The PDK used here is ASAP7 with modified .lib files: the timing, capacitance and power values were changed, while the .lef, .gds and wire RC files are unchanged. All results below are for the modified .lib, and differ from what the original PDK gives.

File: src/rtl/alu_operand_stage.sv
// Issue stage ahead of the ALU: register file, pending scoreboard, hazard stall,
// and a registered select/a/b/rd output with valid/ready handshakes on both sides.
module alu_operand_stage #(
  parameter int unsigned WIDTH     = 32,
  parameter int unsigned REG_COUNT = 8,
  parameter int unsigned ADDR_W    = 3
) (
  input  logic              clk,
  input  logic              rst,
  input  logic              in_valid,
  output logic              in_ready,
  input  logic [2:0]        in_op,
  input  logic [ADDR_W-1:0] in_rs1,
  input  logic [ADDR_W-1:0] in_rs2,
  input  logic [ADDR_W-1:0] in_rd,
  input  logic              in_imm_en,
  input  logic [WIDTH-1:0]  in_imm,
  output logic              out_valid,
  input  logic              out_ready,
  output logic [2:0]        select,
  output logic [WIDTH-1:0]  a,
  output logic [WIDTH-1:0]  b,
  output logic [ADDR_W-1:0] out_rd,
  input  logic              wb_en,
  input  logic [ADDR_W-1:0] wb_rd,
  input  logic [WIDTH-1:0]  wb_data,
  output logic              busy
);

  logic [WIDTH-1:0]     r_regs [REG_COUNT];
  logic [REG_COUNT-1:0] r_pending;
  logic                 r_busy;
  logic                 r_out_valid;
  logic [2:0]           r_select;
  logic [WIDTH-1:0]     r_a;
  logic [WIDTH-1:0]     r_b;
  logic [ADDR_W-1:0]    r_out_rd;

  logic                 w_unary;
  logic [REG_COUNT-1:0] w_wb_clr;
  logic [REG_COUNT-1:0] w_pend_eff;
  logic [REG_COUNT-1:0] w_set;
  logic [REG_COUNT-1:0] w_pend_next;
  logic                 w_hazard;
  logic                 w_accept;
  logic [WIDTH-1:0]     w_rs1_val;
  logic [WIDTH-1:0]     w_rs2_val;
  logic [WIDTH-1:0]     w_b_next;

  // Hazard detection; a same-cycle writeback already resolves its register.
  always_comb begin
    w_unary  = in_op[2];
    w_wb_clr = '0;
    if (wb_en) w_wb_clr[wb_rd] = 1'b1;
    w_pend_eff = r_pending & ~w_wb_clr;
    w_hazard   = w_pend_eff[in_rs1]
               | (w_pend_eff[in_rs2] & ~w_unary & ~in_imm_en)
               | w_pend_eff[in_rd];
    in_ready = !rst && (!r_out_valid || out_ready) && !w_hazard;
    w_accept = in_valid && in_ready;
    w_set    = '0;
    if (w_accept && (in_rd != '0)) w_set[in_rd] = 1'b1;
    w_pend_next = w_pend_eff | w_set;
  end

  // Operand read with writeback bypass; register 0 is hard zero.
  always_comb begin
    w_rs1_val = r_regs[in_rs1];
    if (wb_en && (wb_rd == in_rs1)) w_rs1_val = wb_data;
    if (in_rs1 == '0) w_rs1_val = '0;
    w_rs2_val = r_regs[in_rs2];
    if (wb_en && (wb_rd == in_rs2)) w_rs2_val = wb_data;
    if (in_rs2 == '0) w_rs2_val = '0;
    if (in_imm_en)    w_b_next = in_imm;
    else if (w_unary) w_b_next = '0;
    else              w_b_next = w_rs2_val;
  end

  always_ff @(posedge clk) begin
    if (rst) begin
      r_regs      <= '{default: '0};
      r_pending   <= '0;
      r_busy      <= 1'b0;
      r_out_valid <= 1'b0;
      r_select    <= '0;
      r_a         <= '0;
      r_b         <= '0;
      r_out_rd    <= '0;
    end else begin
      if (wb_en && (wb_rd != '0)) r_regs[wb_rd] <= wb_data;
      r_pending <= w_pend_next;
      r_busy    <= |w_pend_next;
      if (w_accept) begin
        r_out_valid <= 1'b1;
        r_select    <= in_op;
        r_a         <= w_rs1_val;
        r_b         <= w_b_next;
        r_out_rd    <= in_rd;
      end else if (out_ready) begin
        r_out_valid <= 1'b0;
      end
    end
  end

  assign out_valid = r_out_valid;
  assign select    = r_select;
  assign a         = r_a;
  assign b         = r_b;
  assign out_rd    = r_out_rd;
  assign busy      = r_busy;

endmodule
File: config.mk
export PLATFORM = asap7
export DESIGN_NAME = alu_operand_stage
export DESIGN_NICKNAME = d
export VERILOG_FILES = /design/src/rtl/alu_operand_stage.sv
export SDC_FILE = /design/constraint.sdc
export NUM_CORES = 1
export LEC_CHECK = 0
export BUFFER_PORTS_ARGS = -buffer_cell BUFx2_ASAP7_75t_R
export CORE_ASPECT_RATIO = 0.6
export CORE_MARGIN = 1
export CORE_UTILIZATION = 50
export CORNER = WC
export CTS_CLUSTER_SIZE = 10
export DETAILED_ROUTE_END_ITERATION = 12
export PLACE_DENSITY_LB_ADDON = 0.2
export SLEW_MARGIN = 20
export SYNTH_ARGS = -nofsm -noshare
export SYNTH_HDL_FRONTEND = slang
export SYNTH_SLANG_ARGS = --single-unit
export WC_NLDM_LIB_FILES = /design/modified/asap7sc7p5t_AO_RVT_SS_nldm_211120.lib /design/modified/asap7sc7p5t_INVBUF_RVT_SS_nldm_220122.lib /design/modified/asap7sc7p5t_OA_RVT_SS_nldm_211120.lib /design/modified/asap7sc7p5t_SIMPLE_RVT_SS_nldm_211120.lib /design/modified/asap7sc7p5t_SEQ_RVT_SS_nldm_220123.lib
File: constraint.sdc
# times in ps, capacitances in fF
create_clock -name clk -period 860 [get_ports clk]
set_input_delay 86 -clock clk [delete_from_list [all_inputs] [get_ports clk]]
set_output_delay 86 -clock clk [all_outputs]
set_load 3 [all_outputs]
File: asap7_excerpts/config.mk
# Some lines of asap7/config.mk
# The design's config.mk overrides what is set with ?=.
export DONT_USE_CELLS          = *x1p*_ASAP7* *xp*_ASAP7*
export DONT_USE_CELLS          += SDF* ICG*
export IO_PLACER_H             ?= M4
export IO_PLACER_V             ?= M5
export MIN_ROUTING_LAYER       ?= M2
export MIN_CLK_ROUTING_LAYER   ?= M4
export MAX_ROUTING_LAYER       ?= M7
File: asap7_excerpts/tech.lef
# Some lines of asap7/lef/asap7_tech_1x_201209.lef
LAYER M1
  TYPE ROUTING ;
  DIRECTION VERTICAL ;
  PITCH 0.036 ;
  WIDTH 0.018 ;
END M1
LAYER M2
  TYPE ROUTING ;
  DIRECTION HORIZONTAL ;
  WIDTH 0.018 ;
  PITCH 0.045 0.036 ;
END M2
LAYER M3
  TYPE ROUTING ;
  DIRECTION VERTICAL ;
  PITCH 0.036 ;
  WIDTH 0.018 ;
END M3
LAYER M4
  TYPE ROUTING ;
  DIRECTION HORIZONTAL ;
  PITCH 0.048 ;
  WIDTH 0.024 ;
END M4
LAYER M5
  TYPE ROUTING ;
  DIRECTION VERTICAL ;
  PITCH 0.048 ;
  WIDTH 0.024 ;
END M5
LAYER M6
  TYPE ROUTING ;
  DIRECTION HORIZONTAL ;
  PITCH 0.064 ;
  WIDTH 0.032 ;
END M6
LAYER M7
  TYPE ROUTING ;
  DIRECTION VERTICAL ;
  PITCH 0.064 ;
  WIDTH 0.032 ;
  TYPE ROUTING ;
  DIRECTION VERTICAL ;
END M7
# Some lines of asap7/lef/asap7sc7p5t_28_R_1x_220121a.lef
SITE asap7sc7p5t
  CLASS CORE ;
  SIZE 0.054 BY 0.270 ;
END asap7sc7p5t
File: asap7_excerpts/setRC.tcl
# Some lines of asap7/setRC.tcl
# kohm/um and fF/um, for estimates until the routed wires are extracted.
set_layer_rc -layer M2 -resistance 4.62311E-02 -capacitance 1.84542E-01
set_layer_rc -layer M3 -resistance 3.63251E-02 -capacitance 1.53955E-01
set_layer_rc -layer M4 -resistance 2.03083E-02 -capacitance 1.89434E-01
set_layer_rc -layer M5 -resistance 1.93005E-02 -capacitance 1.71593E-01
set_layer_rc -layer M6 -resistance 1.18619E-02 -capacitance 1.76146E-01
set_layer_rc -layer M7 -resistance 1.25311E-02 -capacitance 1.47030E-01
set_wire_rc -signal -resistance 3.23151E-02 -capacitance 1.73323E-01
set_wire_rc -clock -resistance 5.13971E-02 -capacitance 1.44549E-01
File: asap7_excerpts/modified/cells.lib
/* modified .lib: these are not the original PDK's values */
/* Excerpt of the modified library that the flow read. It holds, for a selection of cell families,
   the type with the most instances after synthesis of run 1. It also covers part of the worst setup
   path after layout of run 1. Some of that path's arcs have their delay table, with only the index
   points near the path's slews and loads. Where several tables fit an arc's edges, the slowest sets
   its delay; tables that set no delay on this path are left out. Further tables are examples, with
   their first few index points only. All files have the units and conditions of the first. Other
   cells, attributes and tables are omitted. */
/* /design/modified/asap7sc7p5t_AO_RVT_SS_nldm_211120.lib (modified) */
library (asap7sc7p5t_AO_RVT_SS_nldm_211120) {
  delay_model : table_lookup;
  capacitive_load_unit (1,ff);
  leakage_power_unit : "1pW";
  time_unit : "1ps";
  voltage_unit : "1V";
  nom_voltage : 0.63;
  lu_table_template (delay_template_7x7_x1) {
    variable_1 : input_net_transition;
    variable_2 : total_output_net_capacitance;
  }
  cell (AO21x1_ASAP7_75t_R) {
    area : 0.08748;
    leakage_power () {
      value : 2983.72;
    }
    pin (Y) {
      direction : output;
      function : "(A1 * A2) + (B)";
    }
    pin (A1) {
      direction : input;
      capacitance : 0.483636;
      rise_capacitance : 0.483636;
      fall_capacitance : 0.476636;
    }
    pin (A2) {
      direction : input;
      capacitance : 0.496557;
      rise_capacitance : 0.496333;
      fall_capacitance : 0.496557;
    }
    pin (B) {
      direction : input;
      capacitance : 0.497393;
      rise_capacitance : 0.493821;
      fall_capacitance : 0.497393;
    }
  }
  cell (AO33x2_ASAP7_75t_R) {
    area : 0.1458;
    pin (Y) {
      direction : output;
      function : "(A1 * A2 * A3) + (B1 * B2 * B3)";
      timing () {
        related_pin : "B3";
        timing_sense : positive_unate;
        timing_type : combinational;
        when : "(A1 * A2 * !A3 * B1 * B2)";
        cell_fall (delay_template_7x7_x1) {
          index_1 ("20, 40, 80");
          index_2 ("1.44, 2.88");
          values ( \
            "120.944, 133.157", \
            "131.697, 143.884", \
            "155.858, 168.006" \
          );
        }
      }
    }
    pin (A1) {
      direction : input;
      capacitance : 0.429729;
      rise_capacitance : 0.427251;
      fall_capacitance : 0.429729;
    }
    pin (A2) {
      direction : input;
      capacitance : 0.37137;
      rise_capacitance : 0.37137;
      fall_capacitance : 0.368644;
    }
    pin (A3) {
      direction : input;
      capacitance : 0.403048;
      rise_capacitance : 0.403048;
      fall_capacitance : 0.398939;
    }
    pin (B1) {
      direction : input;
      capacitance : 0.460741;
      rise_capacitance : 0.460741;
      fall_capacitance : 0.460691;
    }
    pin (B2) {
      direction : input;
      capacitance : 0.40645;
      rise_capacitance : 0.40645;
      fall_capacitance : 0.401717;
    }
    pin (B3) {
      direction : input;
      capacitance : 0.425945;
      rise_capacitance : 0.425945;
      fall_capacitance : 0.420409;
    }
  }
}
/* /design/modified/asap7sc7p5t_INVBUF_RVT_SS_nldm_220122.lib (modified) */
library (asap7sc7p5t_INVBUF_RVT_SS_nldm_211120) {
  lu_table_template (delay_template_7x7_x1) {
    variable_1 : input_net_transition;
    variable_2 : total_output_net_capacitance;
  }
  power_lut_template (power_template_7x7_x1) {
    variable_1 : input_transition_time;
    variable_2 : total_output_net_capacitance;
  }
  cell (BUFx2_ASAP7_75t_R) {
    area : 0.0729;
    leakage_power () {
      value : 4054.68;
    }
    pin (Y) {
      direction : output;
      function : "A";
      internal_power () {
        related_pin : "A";
        rise_power (power_template_7x7_x1) {
          index_1 ("5, 10, 20");
          index_2 ("1.44, 2.88");
          values ( \
            "0.10407, 0.10881", \
            "0.102631, 0.107212", \
            "0.0994658, 0.103348" \
          );
        }
      }
    }
    pin (A) {
      direction : input;
      capacitance : 0.4052;
      rise_capacitance : 0.4052;
      fall_capacitance : 0.4051;
    }
  }
  cell (BUFx6f_ASAP7_75t_R) {
    area : 0.1458;
    pin (Y) {
      direction : output;
      function : "A";
      timing () {
        related_pin : "A";
        timing_sense : positive_unate;
        timing_type : combinational;
        cell_rise (delay_template_7x7_x1) {
          index_1 ("20, 40, 80");
          index_2 ("2.88, 5.76");
          values ( \
            "53.746, 61.4838", \
            "67.3194, 75.0079", \
            "86.4442, 94.5334" \
          );
        }
      }
    }
    pin (A) {
      direction : input;
      capacitance : 0.895392;
      rise_capacitance : 0.895392;
      fall_capacitance : 0.894416;
    }
  }
  cell (INVx1_ASAP7_75t_R) {
    area : 0.04374;
    leakage_power () {
      value : 1414.32;
    }
    pin (Y) {
      direction : output;
      function : "!A";
      timing () {
        related_pin : "A";
        timing_sense : negative_unate;
        timing_type : combinational;
        cell_fall (delay_template_7x7_x1) {
          index_1 ("40, 80, 160");
          index_2 ("1.44, 2.88, 5.76");
          values ( \
            "33.4176, 45.3324, 65.1389", \
            "45.802, 62.5195, 87.1085", \
            "62.2951, 85.3312, 120.235" \
          );
        }
      }
    }
    pin (A) {
      direction : input;
      capacitance : 0.44565;
      rise_capacitance : 0.44565;
      fall_capacitance : 0.445146;
    }
  }
}
/* /design/modified/asap7sc7p5t_OA_RVT_SS_nldm_211120.lib (modified) */
library (asap7sc7p5t_OA_RVT_SS_nldm_211120) {
  lu_table_template (delay_template_7x7_x1) {
    variable_1 : input_net_transition;
    variable_2 : total_output_net_capacitance;
  }
  power_lut_template (power_template_7x7_x1) {
    variable_1 : input_transition_time;
    variable_2 : total_output_net_capacitance;
  }
  cell (OA211x2_ASAP7_75t_R) {
    area : 0.11664;
    leakage_power () {
      value : 3591.55;
    }
    pin (Y) {
      direction : output;
      function : "(A1 * B * C) + (A2 * B * C)";
      internal_power () {
        related_pin : "C";
        when : "(!A1 * A2 * B)";
        rise_power (power_template_7x7_x1) {
          index_1 ("5, 10");
          index_2 ("1.44, 2.88");
          values ( \
            "0.0865224, 0.0887898", \
            "0.0861156, 0.0883896" \
          );
        }
      }
    }
    pin (A1) {
      direction : input;
      capacitance : 0.325813;
      rise_capacitance : 0.324039;
      fall_capacitance : 0.325813;
    }
    pin (A2) {
      direction : input;
      capacitance : 0.34661;
      rise_capacitance : 0.34661;
      fall_capacitance : 0.346286;
    }
    pin (B) {
      direction : input;
      capacitance : 0.262758;
      rise_capacitance : 0.262758;
      fall_capacitance : 0.259153;
    }
    pin (C) {
      direction : input;
      capacitance : 0.270112;
      rise_capacitance : 0.270112;
      fall_capacitance : 0.265154;
    }
  }
  cell (OAI21x1_ASAP7_75t_R) {
    area : 0.11664;
    pin (Y) {
      direction : output;
      function : "(!A1 * !A2) + (!B)";
      timing () {
        related_pin : "A2";
        timing_sense : negative_unate;
        timing_type : combinational;
        cell_rise (delay_template_7x7_x1) {
          index_1 ("20, 40, 80");
          index_2 ("1.44, 2.88, 5.76");
          values ( \
            "32.9813, 45.807, 71.5211", \
            "39.5767, 53.0214, 78.6012", \
            "49.2092, 65.1484, 92.869" \
          );
        }
      }
    }
    pin (A1) {
      direction : input;
      capacitance : 0.740333;
      rise_capacitance : 0.740333;
      fall_capacitance : 0.733306;
    }
    pin (A2) {
      direction : input;
      capacitance : 0.629544;
      rise_capacitance : 0.629544;
      fall_capacitance : 0.628199;
    }
    pin (B) {
      direction : input;
      capacitance : 0.840643;
      rise_capacitance : 0.839981;
      fall_capacitance : 0.840643;
    }
  }
}
/* /design/modified/asap7sc7p5t_SIMPLE_RVT_SS_nldm_211120.lib (modified) */
library (asap7sc7p5t_SIMPLE_RVT_SS_nldm_211120) {
  lu_table_template (delay_template_7x7_x1) {
    variable_1 : input_net_transition;
    variable_2 : total_output_net_capacitance;
  }
  cell (AND2x2_ASAP7_75t_R) {
    area : 0.08748;
    leakage_power () {
      value : 2597.23;
    }
    pin (Y) {
      direction : output;
      function : "(A * B)";
    }
    pin (A) {
      direction : input;
      capacitance : 0.362472;
      rise_capacitance : 0.362472;
      fall_capacitance : 0.354095;
    }
    pin (B) {
      direction : input;
      capacitance : 0.397214;
      rise_capacitance : 0.396809;
      fall_capacitance : 0.397214;
    }
  }
  cell (AND4x1_ASAP7_75t_R) {
    area : 0.10206;
    pin (Y) {
      direction : output;
      function : "(A * B * C * D)";
      timing () {
        related_pin : "B";
        timing_sense : positive_unate;
        timing_type : combinational;
        cell_rise (delay_template_7x7_x1) {
          index_1 ("80, 160");
          index_2 ("0.72, 1.44, 2.88");
          values ( \
            "77.7126, 86.7432, 101.902", \
            "94.7642, 103.967, 119.386" \
          );
        }
      }
    }
    pin (A) {
      direction : input;
      capacitance : 0.447979;
      rise_capacitance : 0.447446;
      fall_capacitance : 0.447979;
    }
    pin (B) {
      direction : input;
      capacitance : 0.413862;
      rise_capacitance : 0.413862;
      fall_capacitance : 0.406727;
    }
    pin (C) {
      direction : input;
      capacitance : 0.41092;
      rise_capacitance : 0.41092;
      fall_capacitance : 0.402544;
    }
    pin (D) {
      direction : input;
      capacitance : 0.42645;
      rise_capacitance : 0.42645;
      fall_capacitance : 0.41699;
    }
  }
  cell (NAND2x1_ASAP7_75t_R) {
    area : 0.08748;
    leakage_power () {
      value : 1662.44;
    }
    pin (Y) {
      direction : output;
      function : "(!A) + (!B)";
      timing () {
        related_pin : "A";
        timing_sense : negative_unate;
        timing_type : combinational;
        cell_rise (delay_template_7x7_x1) {
          index_1 ("5, 10, 20");
          index_2 ("0.72, 1.44");
          values ( \
            "20.6818, 27.2397", \
            "22.9535, 29.5678", \
            "27.8414, 34.4155" \
          );
        }
      }
    }
    pin (A) {
      direction : input;
      capacitance : 0.786164;
      rise_capacitance : 0.786164;
      fall_capacitance : 0.758557;
    }
    pin (B) {
      direction : input;
      capacitance : 0.785777;
      rise_capacitance : 0.785699;
      fall_capacitance : 0.785777;
    }
  }
  cell (NOR2x1_ASAP7_75t_R) {
    area : 0.08748;
    leakage_power () {
      value : 2772.69;
    }
    pin (Y) {
      direction : output;
      function : "(!A * !B)";
      timing () {
        related_pin : "A";
        timing_sense : negative_unate;
        timing_type : combinational;
        cell_rise (delay_template_7x7_x1) {
          index_1 ("5, 10");
          index_2 ("0.72, 1.44");
          values ( \
            "21.3354, 28.45", \
            "23.8325, 30.9999" \
          );
        }
      }
    }
    pin (A) {
      direction : input;
      capacitance : 0.770968;
      rise_capacitance : 0.748735;
      fall_capacitance : 0.770968;
    }
    pin (B) {
      direction : input;
      capacitance : 0.783636;
      rise_capacitance : 0.783636;
      fall_capacitance : 0.782223;
    }
  }
  cell (OR2x2_ASAP7_75t_R) {
    area : 0.08748;
    leakage_power () {
      value : 3693.47;
    }
    pin (Y) {
      direction : output;
      function : "(A) + (B)";
      timing () {
        related_pin : "A";
        timing_sense : positive_unate;
        timing_type : combinational;
        cell_rise (delay_template_7x7_x1) {
          index_1 ("5, 10, 20");
          index_2 ("1.44, 2.88");
          values ( \
            "29.9503, 36.0425", \
            "32.1123, 38.1987", \
            "36.2089, 42.2796" \
          );
        }
      }
    }
    pin (A) {
      direction : input;
      capacitance : 0.463573;
      rise_capacitance : 0.45535;
      fall_capacitance : 0.463573;
    }
    pin (B) {
      direction : input;
      capacitance : 0.477085;
      rise_capacitance : 0.477085;
      fall_capacitance : 0.476099;
    }
  }
  cell (XOR2x2_ASAP7_75t_R) {
    area : 0.16038;
    leakage_power () {
      value : 7603.43;
    }
    pin (Y) {
      direction : output;
      function : "(A * !B) + (!A * B)";
      timing () {
        related_pin : "A";
        timing_sense : positive_unate;
        timing_type : combinational;
        when : "!B";
        cell_rise (delay_template_7x7_x1) {
          index_1 ("5, 10, 20");
          index_2 ("1.44, 2.88");
          values ( \
            "57.018, 67.5569", \
            "59.5322, 70.0485", \
            "63.8632, 74.3792" \
          );
        }
      }
    }
    pin (A) {
      direction : input;
      capacitance : 0.694749;
      rise_capacitance : 0.642476;
      fall_capacitance : 0.694749;
    }
    pin (B) {
      direction : input;
      capacitance : 0.738948;
      rise_capacitance : 0.738948;
      fall_capacitance : 0.732385;
    }
  }
}
/* /design/modified/asap7sc7p5t_SEQ_RVT_SS_nldm_220123.lib (modified) */
library (asap7sc7p5t_SEQ_RVT_SS_nldm_220123) {
  lu_table_template (delay_template_7x7) {
    variable_1 : input_net_transition;
    variable_2 : total_output_net_capacitance;
  }
  power_lut_template (passive_power_template_7x1) {
    variable_1 : input_transition_time;
  }
  cell (DFFHQNx1_ASAP7_75t_R) {
    area : 0.2916;
    leakage_power () {
      value : 4627.91;
    }
    pin (QN) {
      direction : output;
      function : "IQN";
      timing () {
        related_pin : "CLK";
        timing_sense : non_unate;
        timing_type : rising_edge;
        cell_rise (delay_template_7x7) {
          index_1 ("20, 40");
          index_2 ("0.72, 1.44, 2.88");
          values ( \
            "150.993, 166.484, 191.886", \
            "164.794, 180.284, 205.686" \
          );
        }
      }
    }
    pin (CLK) {
      direction : input;
      capacitance : 0.348378;
      rise_capacitance : 0.348322;
      fall_capacitance : 0.348378;
      internal_power () {
        when : "(!D * !QN)";
        fall_power (passive_power_template_7x1) {
          index_1 ("5, 10, 20");
          values ( \
            "0.34299, 0.341391, 0.338278" \
          );
        }
      }
    }
    pin (D) {
      direction : input;
      capacitance : 0.409286;
      rise_capacitance : 0.409286;
      fall_capacitance : 0.404552;
    }
    ff (IQN,IQNN) {
      clocked_on : "CLK";
      next_state : "!D";
    }
  }
}
(results with the modified .lib)
Cells and area after synthesis of run 1, for the excerpt's cell types --
Cells by type:
- BUFx2 | number 443, area 32.295 um^2
- OA211x2 | number 358, area 41.757 um^2
- DFFHQNx1 | number 304, area 88.646 um^2
- NAND2x1 | number 271, area 23.707 um^2
- INVx1 | number 156, area 6.823 um^2
- AO21x1 | number 132, area 11.547 um^2
- AND2x2 | number 107, area 9.360 um^2
- OR2x2 | number 66, area 5.774 um^2
- OAI21x1 | number 34, area 3.966 um^2
- BUFx6f | number 19, area 2.770 um^2
- NOR2x1 | number 9, area 0.787 um^2
- AND4x1 | number 6, area 0.612 um^2
- XOR2x2 | number 5, area 0.802 um^2
- AO33x2 | number 2, area 0.292 um^2
- other types (20) | number 351, area 40.124 um^2
- total | number 2263, area 269.263 um^2

Cell delays on the worst setup path of the routed design of run 1 --
Loads are pin plus wire capacitance. Wire resistance can move a delay away from a plain table lookup.
Start of the path: path kind reg-to-output, clock arrival at the launching flip-flop 284.8 ps
Arc by arc:
- DFFHQNx1 | timing arc CLK -> QN, transitions rise -> rise, wire delay to the input 0.0 ps, slew at the input 35.1 ps, output load 2.05 fF, cell delay 187.6 ps, output arrival 472.4 ps
- INVx1 | timing arc A -> Y, transitions rise -> fall, wire delay to the input 0.3 ps, slew at the input 97.3 ps, output load 1.49 fF, cell delay 50.0 ps, output arrival 522.7 ps
- AO33x2 | timing arc B3 -> Y, transitions fall -> fall, wire delay to the input 0.1 ps, slew at the input 53.8 ps, output load 0.74 fF, cell delay 134.1 ps, output arrival 656.9 ps
- OA21x2 | timing arc A2 -> Y, transitions fall -> fall, wire delay to the input 0.1 ps, slew at the input 38.4 ps, output load 0.81 fF, cell delay 61.1 ps, output arrival 718.1 ps
- OAI21x1 | timing arc A2 -> Y, transitions fall -> rise, wire delay to the input 0.1 ps, slew at the input 20.4 ps, output load 3.54 fF, cell delay 51.7 ps, output arrival 769.8 ps
- AND4x1 | timing arc B -> Y, transitions rise -> rise, wire delay to the input 0.4 ps, slew at the input 87.0 ps, output load 1.37 fF, cell delay 87.3 ps, output arrival 857.5 ps
- BUFx6f | timing arc A -> Y, transitions rise -> rise, wire delay to the input 0.2 ps, slew at the input 45.1 ps, output load 3.42 fF, cell delay 71.1 ps, output arrival 928.8 ps
End of the path: arrival time 929.2 ps, required time 774.0 ps, slack -155.2 ps

(results with the modified .lib)
==> flow_summary.json, run 1 <==
{
  "track_usage_pct": 12.96,
  "numCtsBuffers": 36,
  "arrival_ps": 929,
  "routed_wl_mm": 7.290,
  "violations": "negative setup slack",
  "p_leak_nw": 6608,
  "placed_cells": 2180,
  "dieHeight_um": 19.98,
  "fin_nets": 2303,
  "avgSynthCellArea_um2": 0.1190,
  "synthCells": 2263,
  "ir_drop_mv": 0.9197,
  "n_antenna_cell": 0,
  "status": "finished with violations",
  "tritoncts": "built",
  "grt_start_max_net_pins": 65,
  "grt_pass1_vias": 18110,
  "hold_violations": 0,
  "placementRows": 66,
  "slowest_stage": "DFFHQNx1",
  "drtAntennaViolNets": 0,
  "crit_path_start_kind": "flip-flop",
  "end_kind": "primary output",
  "gp_congestion": 0.5945,
  "synth_top_area_share_pct": 32.92,
  "place_area_um2": 261.7,
  "path_class": "flip-flop to primary output",
  "worstPathRequired_ps": 774,
  "clkLatencyLatePin_ps": 286,
  "die_x_um": 31.96,
  "grt_pass1_wl_mm": 10.54,
  "wl_m4_mm": 1.022,
  "fmax_ghz": 0.9850,
  "tightest_slew_ps": 222.2,
  "start_util_pct": 50.51,
  "fin_crit_ps": 1015,
  "skew_ps": 21.39,
  "rrSetupSlack_ps": -18,
  "path_cells": "INVx1 -> AO33x2 -> OA21x2 -> OAI21x1 -> AND4x1 -> BUFx6f",
  "min_path_type": "input port to flip-flop",
  "synth_area_leaders": "DFFHQNx1, OA211x2, BUFx2",
  "route.m3.wl_mm": 3.131,
  "report.power.total_mw": 0.7083,
  "drt-initial-drc-count": 632,
  "postLayoutCoreUtil_pct": 53.97,
  "cp_max_fo": 3,
  "fin_setup_tns_ps": -487.2,
  "crit_family": "compound AO/OA/AOI/OAI gates",
  "yosys.area.top_type": "DFFHQNx1",
  "route.detailed.drc": 0,
  "cts.htree.levels": 2,
  "clk_path_buf_depth": 3,
  "synth_nets": 2348,
  "clk_root_buffer_cell": "BUFx8",
  "synth.distinct_cells": 34,
  "synth-main-ff-cell": "DFFHQNx1",
  "most-common-layout-cells": "OA211x2, BUFx2, DFFHQNx1",
  "core_um2": 533.1,
  "min_period_over_period_pct": 118.0,
  "critical_path.max_stage_delay_ps": 188,
  "drv_slew": 0,
  "first_pass_iters": 4,
  "clk_pin_slew_ps": 35,
  "setup_slack_ps": -155.2,
  "synthArstFlopShare_pct": 0,
  "m2_length_mm": 2.928,
  "area_delta_synth_final_pct": 6.861,
  "rsz0062_at_grt": "true",
  "synthesis.area_um2": 269.3,
  "ys_warn_count": 1,
  "worst_slew_margin_rel_pct": 30.56,
  "ys_seq_area_share_pct": 32.92,
  "hpwl_mm": 4.368,
  "drt-vias-per-instance": 8.886,
  "p_per_area_nw_per_um2": 2462,
  "timing.max_cap.violations": 0,
  "num_io_pins": 158,
  "postLayoutCellArea_um2": 287.7,
  "io_buffers": 157,
  "clock_sinks": 304,
  "ys_ff_latch": 304,
  "setup_violations": 32,
  "final_common_cell": "OA211x2",
  "fin_cells": 2386,
  "worstPathBufferInverterCount": 2,
  "num_vias": 21200,
  "drive_gt1_share_pct": 50.41,
  "wl_per_cell_um": 3.055,
  "overflow": 0,
  "die_area_um2": 638.4
}
## Yosys cell counts, drive strengths merged, types with 7 or more instances
cell	n
OR4	7
OR3	15
AND3	40
OR2	66
AO221	96
NAND2	271
OAI21	34
AO32	35
AND2	107
DFFHQN	304
NOR2	9
AO21	132
INV	157
OA21	102
BUF	503
AND4	7
OA211	358
## timing repair
action,CTS,global route
pin swaps,5,21
hold endpoints to repair,297,14
setup buffers,1,0
cloned,0,6
resized for setup,4,15
endpoints found under the setup margin,21,36
hold buffers,148,7
## cell families after synthesis
kind of cell,after synthesis,synth area share (%)
flops,304,32.92
simple gates,525,17.26
xor+xnor,6,0.3574
compound gates,768,32.53
buf+inv,660,16.93
## worst min-delay path, stage by stage
cell and delay, ps:
BUFx2 46, BUFx2 61, AO221x1 72, OA211x2 73
## sequential cells by signal, indices dropped and copies added (netlist names)
name       cells
a             32
b             32
busy           1
out_rd         3
out_valid      1
r_pending      8
r_regs       224
select         3
## layer usage
metal / part of all wire (%) / global-route usage (%) / vias up
M7: 0 / 0 / -
M4: 14 / 3.443 / 226
M5: 2.9 / 2.437 / 0
M1: - / - / 7531
M6: 0 / 0 / 0
M2: 40 / 34.06 / 11570
M3: 43 / 23.45 / 1878
## layout make-up
cell class,count,area [µm²]
fill,2678,245.4
multi-input combinational,1299,135.2
sequential,304,88.65
timing repair buffer,420,39.91
clock buffer,38,11.46
inverter,157,7.203
tap,166,4.841
clock inverter,2,0.4811
## report_power, final
group | internal [mW] | switching [mW]
Clock | 0.173 | 0.116
Combinational | 0.0691 | 0.0722
Sequential | 0.264 | 0.00815
Total | 0.506 | 0.196
## stage by stage
stage                     worst slack, ps  hold WS [ps]
final                              -155.2         8.202
after global routing               -185.7        0.2780
after CTS                          -157.0        0.6102
after detailed placement           -113.2         155.8
after global placement             -107.2         154.9
after floorplan                    -2.914         72.33
## path summary, 6_finish.rpt
check                                   from      endpoint  depth (start not counted)
worst min register to register  r_pending[0]  r_pending[0]                          2
worst min-delay path              in_imm[28]         b[28]                          4
worst max-delay path            r_pending[4]      in_ready                          6
worst max register to register  r_pending[4]         b[16]                          8
Note: power is estimated with default switching activity, not from simulation.
==> inputs of run 2 (changes only) <==
--- a/config.mk
+++ b/config.mk
@@ -7,11 +7,12 @@
 export LEC_CHECK = 0
 export BUFFER_PORTS_ARGS = -buffer_cell BUFx2_ASAP7_75t_R
 export CORE_ASPECT_RATIO = 0.6
-export CORE_MARGIN = 1
+export CORE_MARGIN = 2
 export CORE_UTILIZATION = 50
 export CORNER = WC
 export CTS_CLUSTER_SIZE = 10
 export DETAILED_ROUTE_END_ITERATION = 12
+export MAX_ROUTING_LAYER = M5
 export PLACE_DENSITY_LB_ADDON = 0.2
 export SLEW_MARGIN = 20
 export SYNTH_ARGS = -nofsm -noshare
(results with the modified .lib)
==> run 2 against run 1 <==
  * The flow still finishes with violations (negative setup slack)
  * Clock power is 1% lower
  * Final cell count is 0.50% higher
  * Non-clock buffer count is 11 higher
  * Fmax is 1.5% higher
  * Critical path depth is 1 higher
  * Largest cell class unchanged
  * Largest power group unchanged
  * Flip-flop and latch count stayed put
  * Die area is 17% higher
  * Total power hardly changed
  * Count of clock-buffer cells in the layout is 1 lower
  * Sequential power hardly changed
==> flow_summary.json, run 2 (synthesis gave the netlist of run 1 again) <==
{
  "grt_pass1_vias": 17980,
  "reg2reg_from": "r_pending[3]",
  "skew_ps": 25.43,
  "min_path_type": "input port to flip-flop",
  "io_buffers": 157,
  "worstPathRequired_ps": 774,
  "dr.max_layer_used": "M5",
  "crit_path_start_kind": "flip-flop",
  "grt_start_max_net_pins": 65,
  "n_antenna_cell": 0,
  "worst_slew_margin_rel_pct": 21.82,
  "hpwl_mm": 4.510,
  "status": "finished with violations",
  "cts.htree.levels": 2,
  "postLayoutCellArea_um2": 290.8,
  "whs_ps": 9.469,
  "final_common_cell": "OA211x2",
  "min_period_over_period_pct": 116.3,
  "top_register": "r_regs",
  "p_per_area_nw_per_um2": 2438,
  "routed_wl_mm": 7.818,
  "start_util_pct": 51.38,
  "track_usage_pct": 15.34,
  "drv_slew": 0,
  "drt-vias-per-instance": 9.033,
  "timing.max_cap.violations": 0,
  "placementRows": 65,
  "path_class": "flip-flop to primary output",
  "grt_pass1_wl_mm": 11.09,
  "arrival_ps": 915,
  "place_area_um2": 259.9,
  "end_kind": "primary output",
  "clk_root_buffer_cell": "BUFx8",
  "wl_per_cell_um": 3.260,
  "clock_sinks": 304,
  "drive_gt1_share_pct": 50.78,
  "most-common-layout-cells": "OA211x2, BUFx2, DFFHQNx1",
  "violations": "negative setup slack",
  "dieHeight_um": 21.98,
  "fin_crit_ps": 1001,
  "gp_congestion": 0.6279,
  "setup_violations": 78,
  "postLayoutCoreUtil_pct": 55.49,
  "clk_pin_slew_ps": 35,
  "clk_path_buf_depth": 3,
  "num_io_pins": 158,
  "rsz0062_at_grt": "true",
  "numCtsBuffers": 36,
  "largest_reg_flops": 224,
  "area_delta_synth_final_pct": 8.003,
  "m2_length_mm": 3.020,
  "p_leak_nw": 6762,
  "route.detailed.drc": 0,
  "setup.worst_path.start": "r_pending[3]",
  "drt-initial-drc-count": 714,
  "num_vias": 21660,
  "cp_max_fo": 3,
  "drtAntennaViolNets": 0,
  "fmax_ghz": 0.9995,
  "wl_m4_mm": 1.192,
  "core_um2": 524.1,
  "clkLatencyLatePin_ps": 288,
  "worstHoldStart": "in_imm[19]",
  "ir_drop_mv": 1.214,
  "report.power.total_mw": 0.7090,
  "setup_slack_ps": -140.5,
  "tightest_slew_ps": 250.2,
  "hold_violations": 0,
  "overflow": 0,
  "die_x_um": 33.96,
  "dp_slack_ps": -118.4,
  "route.m3.wl_mm": 3.357,
  "tritoncts": "built",
  "first_pass_iters": 4,
  "fin_nets": 2318,
  "die_area_um2": 746.2
}
==> run 2: changes by cell type in the layout (fill, tap and decap cells not counted), moves of 2 or more <==
cell | before | now
BUFx12f | 6 | 13
AND3x4 | 1 | 3
CKINVDCx8 | 0 | 2
BUFx2 | 305 | 316
NAND3x2 | 1 | 3
BUFx6f | 97 | 92
AND2x4 | 0 | 9
AND2x2 | 107 | 98
==> run 2: layer usage <==
metal,vias to the layer above,global-route usage [%]
M7,-,-
M6,0,-
M5,0,2.261
M4,237,3.651
M3,1989,21.43
M2,11870,30.21
M1,7568,-
==> run 2: final cells by class <==
| class | instances | area (µm²) |
|---|---|---|
| fillers | 2602 | 233.3 |
| multi-input cells | 1303 | 136.7 |
| flip-flops and latches | 304 | 88.65 |
| repair buffers | 431 | 41.60 |
| clock buffers | 37 | 11.14 |
| inverters | 157 | 7.217 |
| well taps | 163 | 4.753 |
| clock inverters | 3 | 0.7436 |
==> run 2: critical path, cell delays in order (launching register included) <==
cell and delay [ps]:
DFFHQNx1 165, INVx2 29, OA31x2 80, AOI22x1 50, OA222x2 81, AND4x2 73
AND4x1 76, BUFx6f 71
==> run 2: through the flow <==
stage               std cells  setup TNS [ps]
floorplan                2263          -2.914
global placement         2165           -6349
detailed placement       2165           -6649
CTS                      2374           -3118
global route             2398           -5500
finish                   2398           -4236
==> run 2: path summary, 6_finish.rpt <==
kind,endpoint,slack [ps],depth (start not counted)
setup / recovery,in_ready,-141,7
hold / removal,b[19],9,4
setup reg to reg,b[21],-121,11
hold reg to reg,r_pending[0],196,2
==> run 2: repair_timing <==
| item | in CTS | in global routing |
|---|---|---|
| hold buffers | 154 | 12 |
| endpoints found under the hold margin | 298 | 12 |
| gates cloned | 11 | 6 |
| setup buffers | 4 | 2 |
| pin swaps | 49 | 14 |
| endpoints found under the setup margin | 36 | 78 |
| resized for setup | 27 | 27 |
==> run 2: where the power goes <==
part | switching (mW) | leakage, nW | total, mW | internal [mW]
Clock | 0.116 | 537 | 0.285 | 0.169
Combinational | 0.0746 | 5060 | 0.151 | 0.0711
Sequential | 0.00804 | 1170 | 0.273 | 0.264
Total | 0.199 | 6760 | 0.709 | 0.504
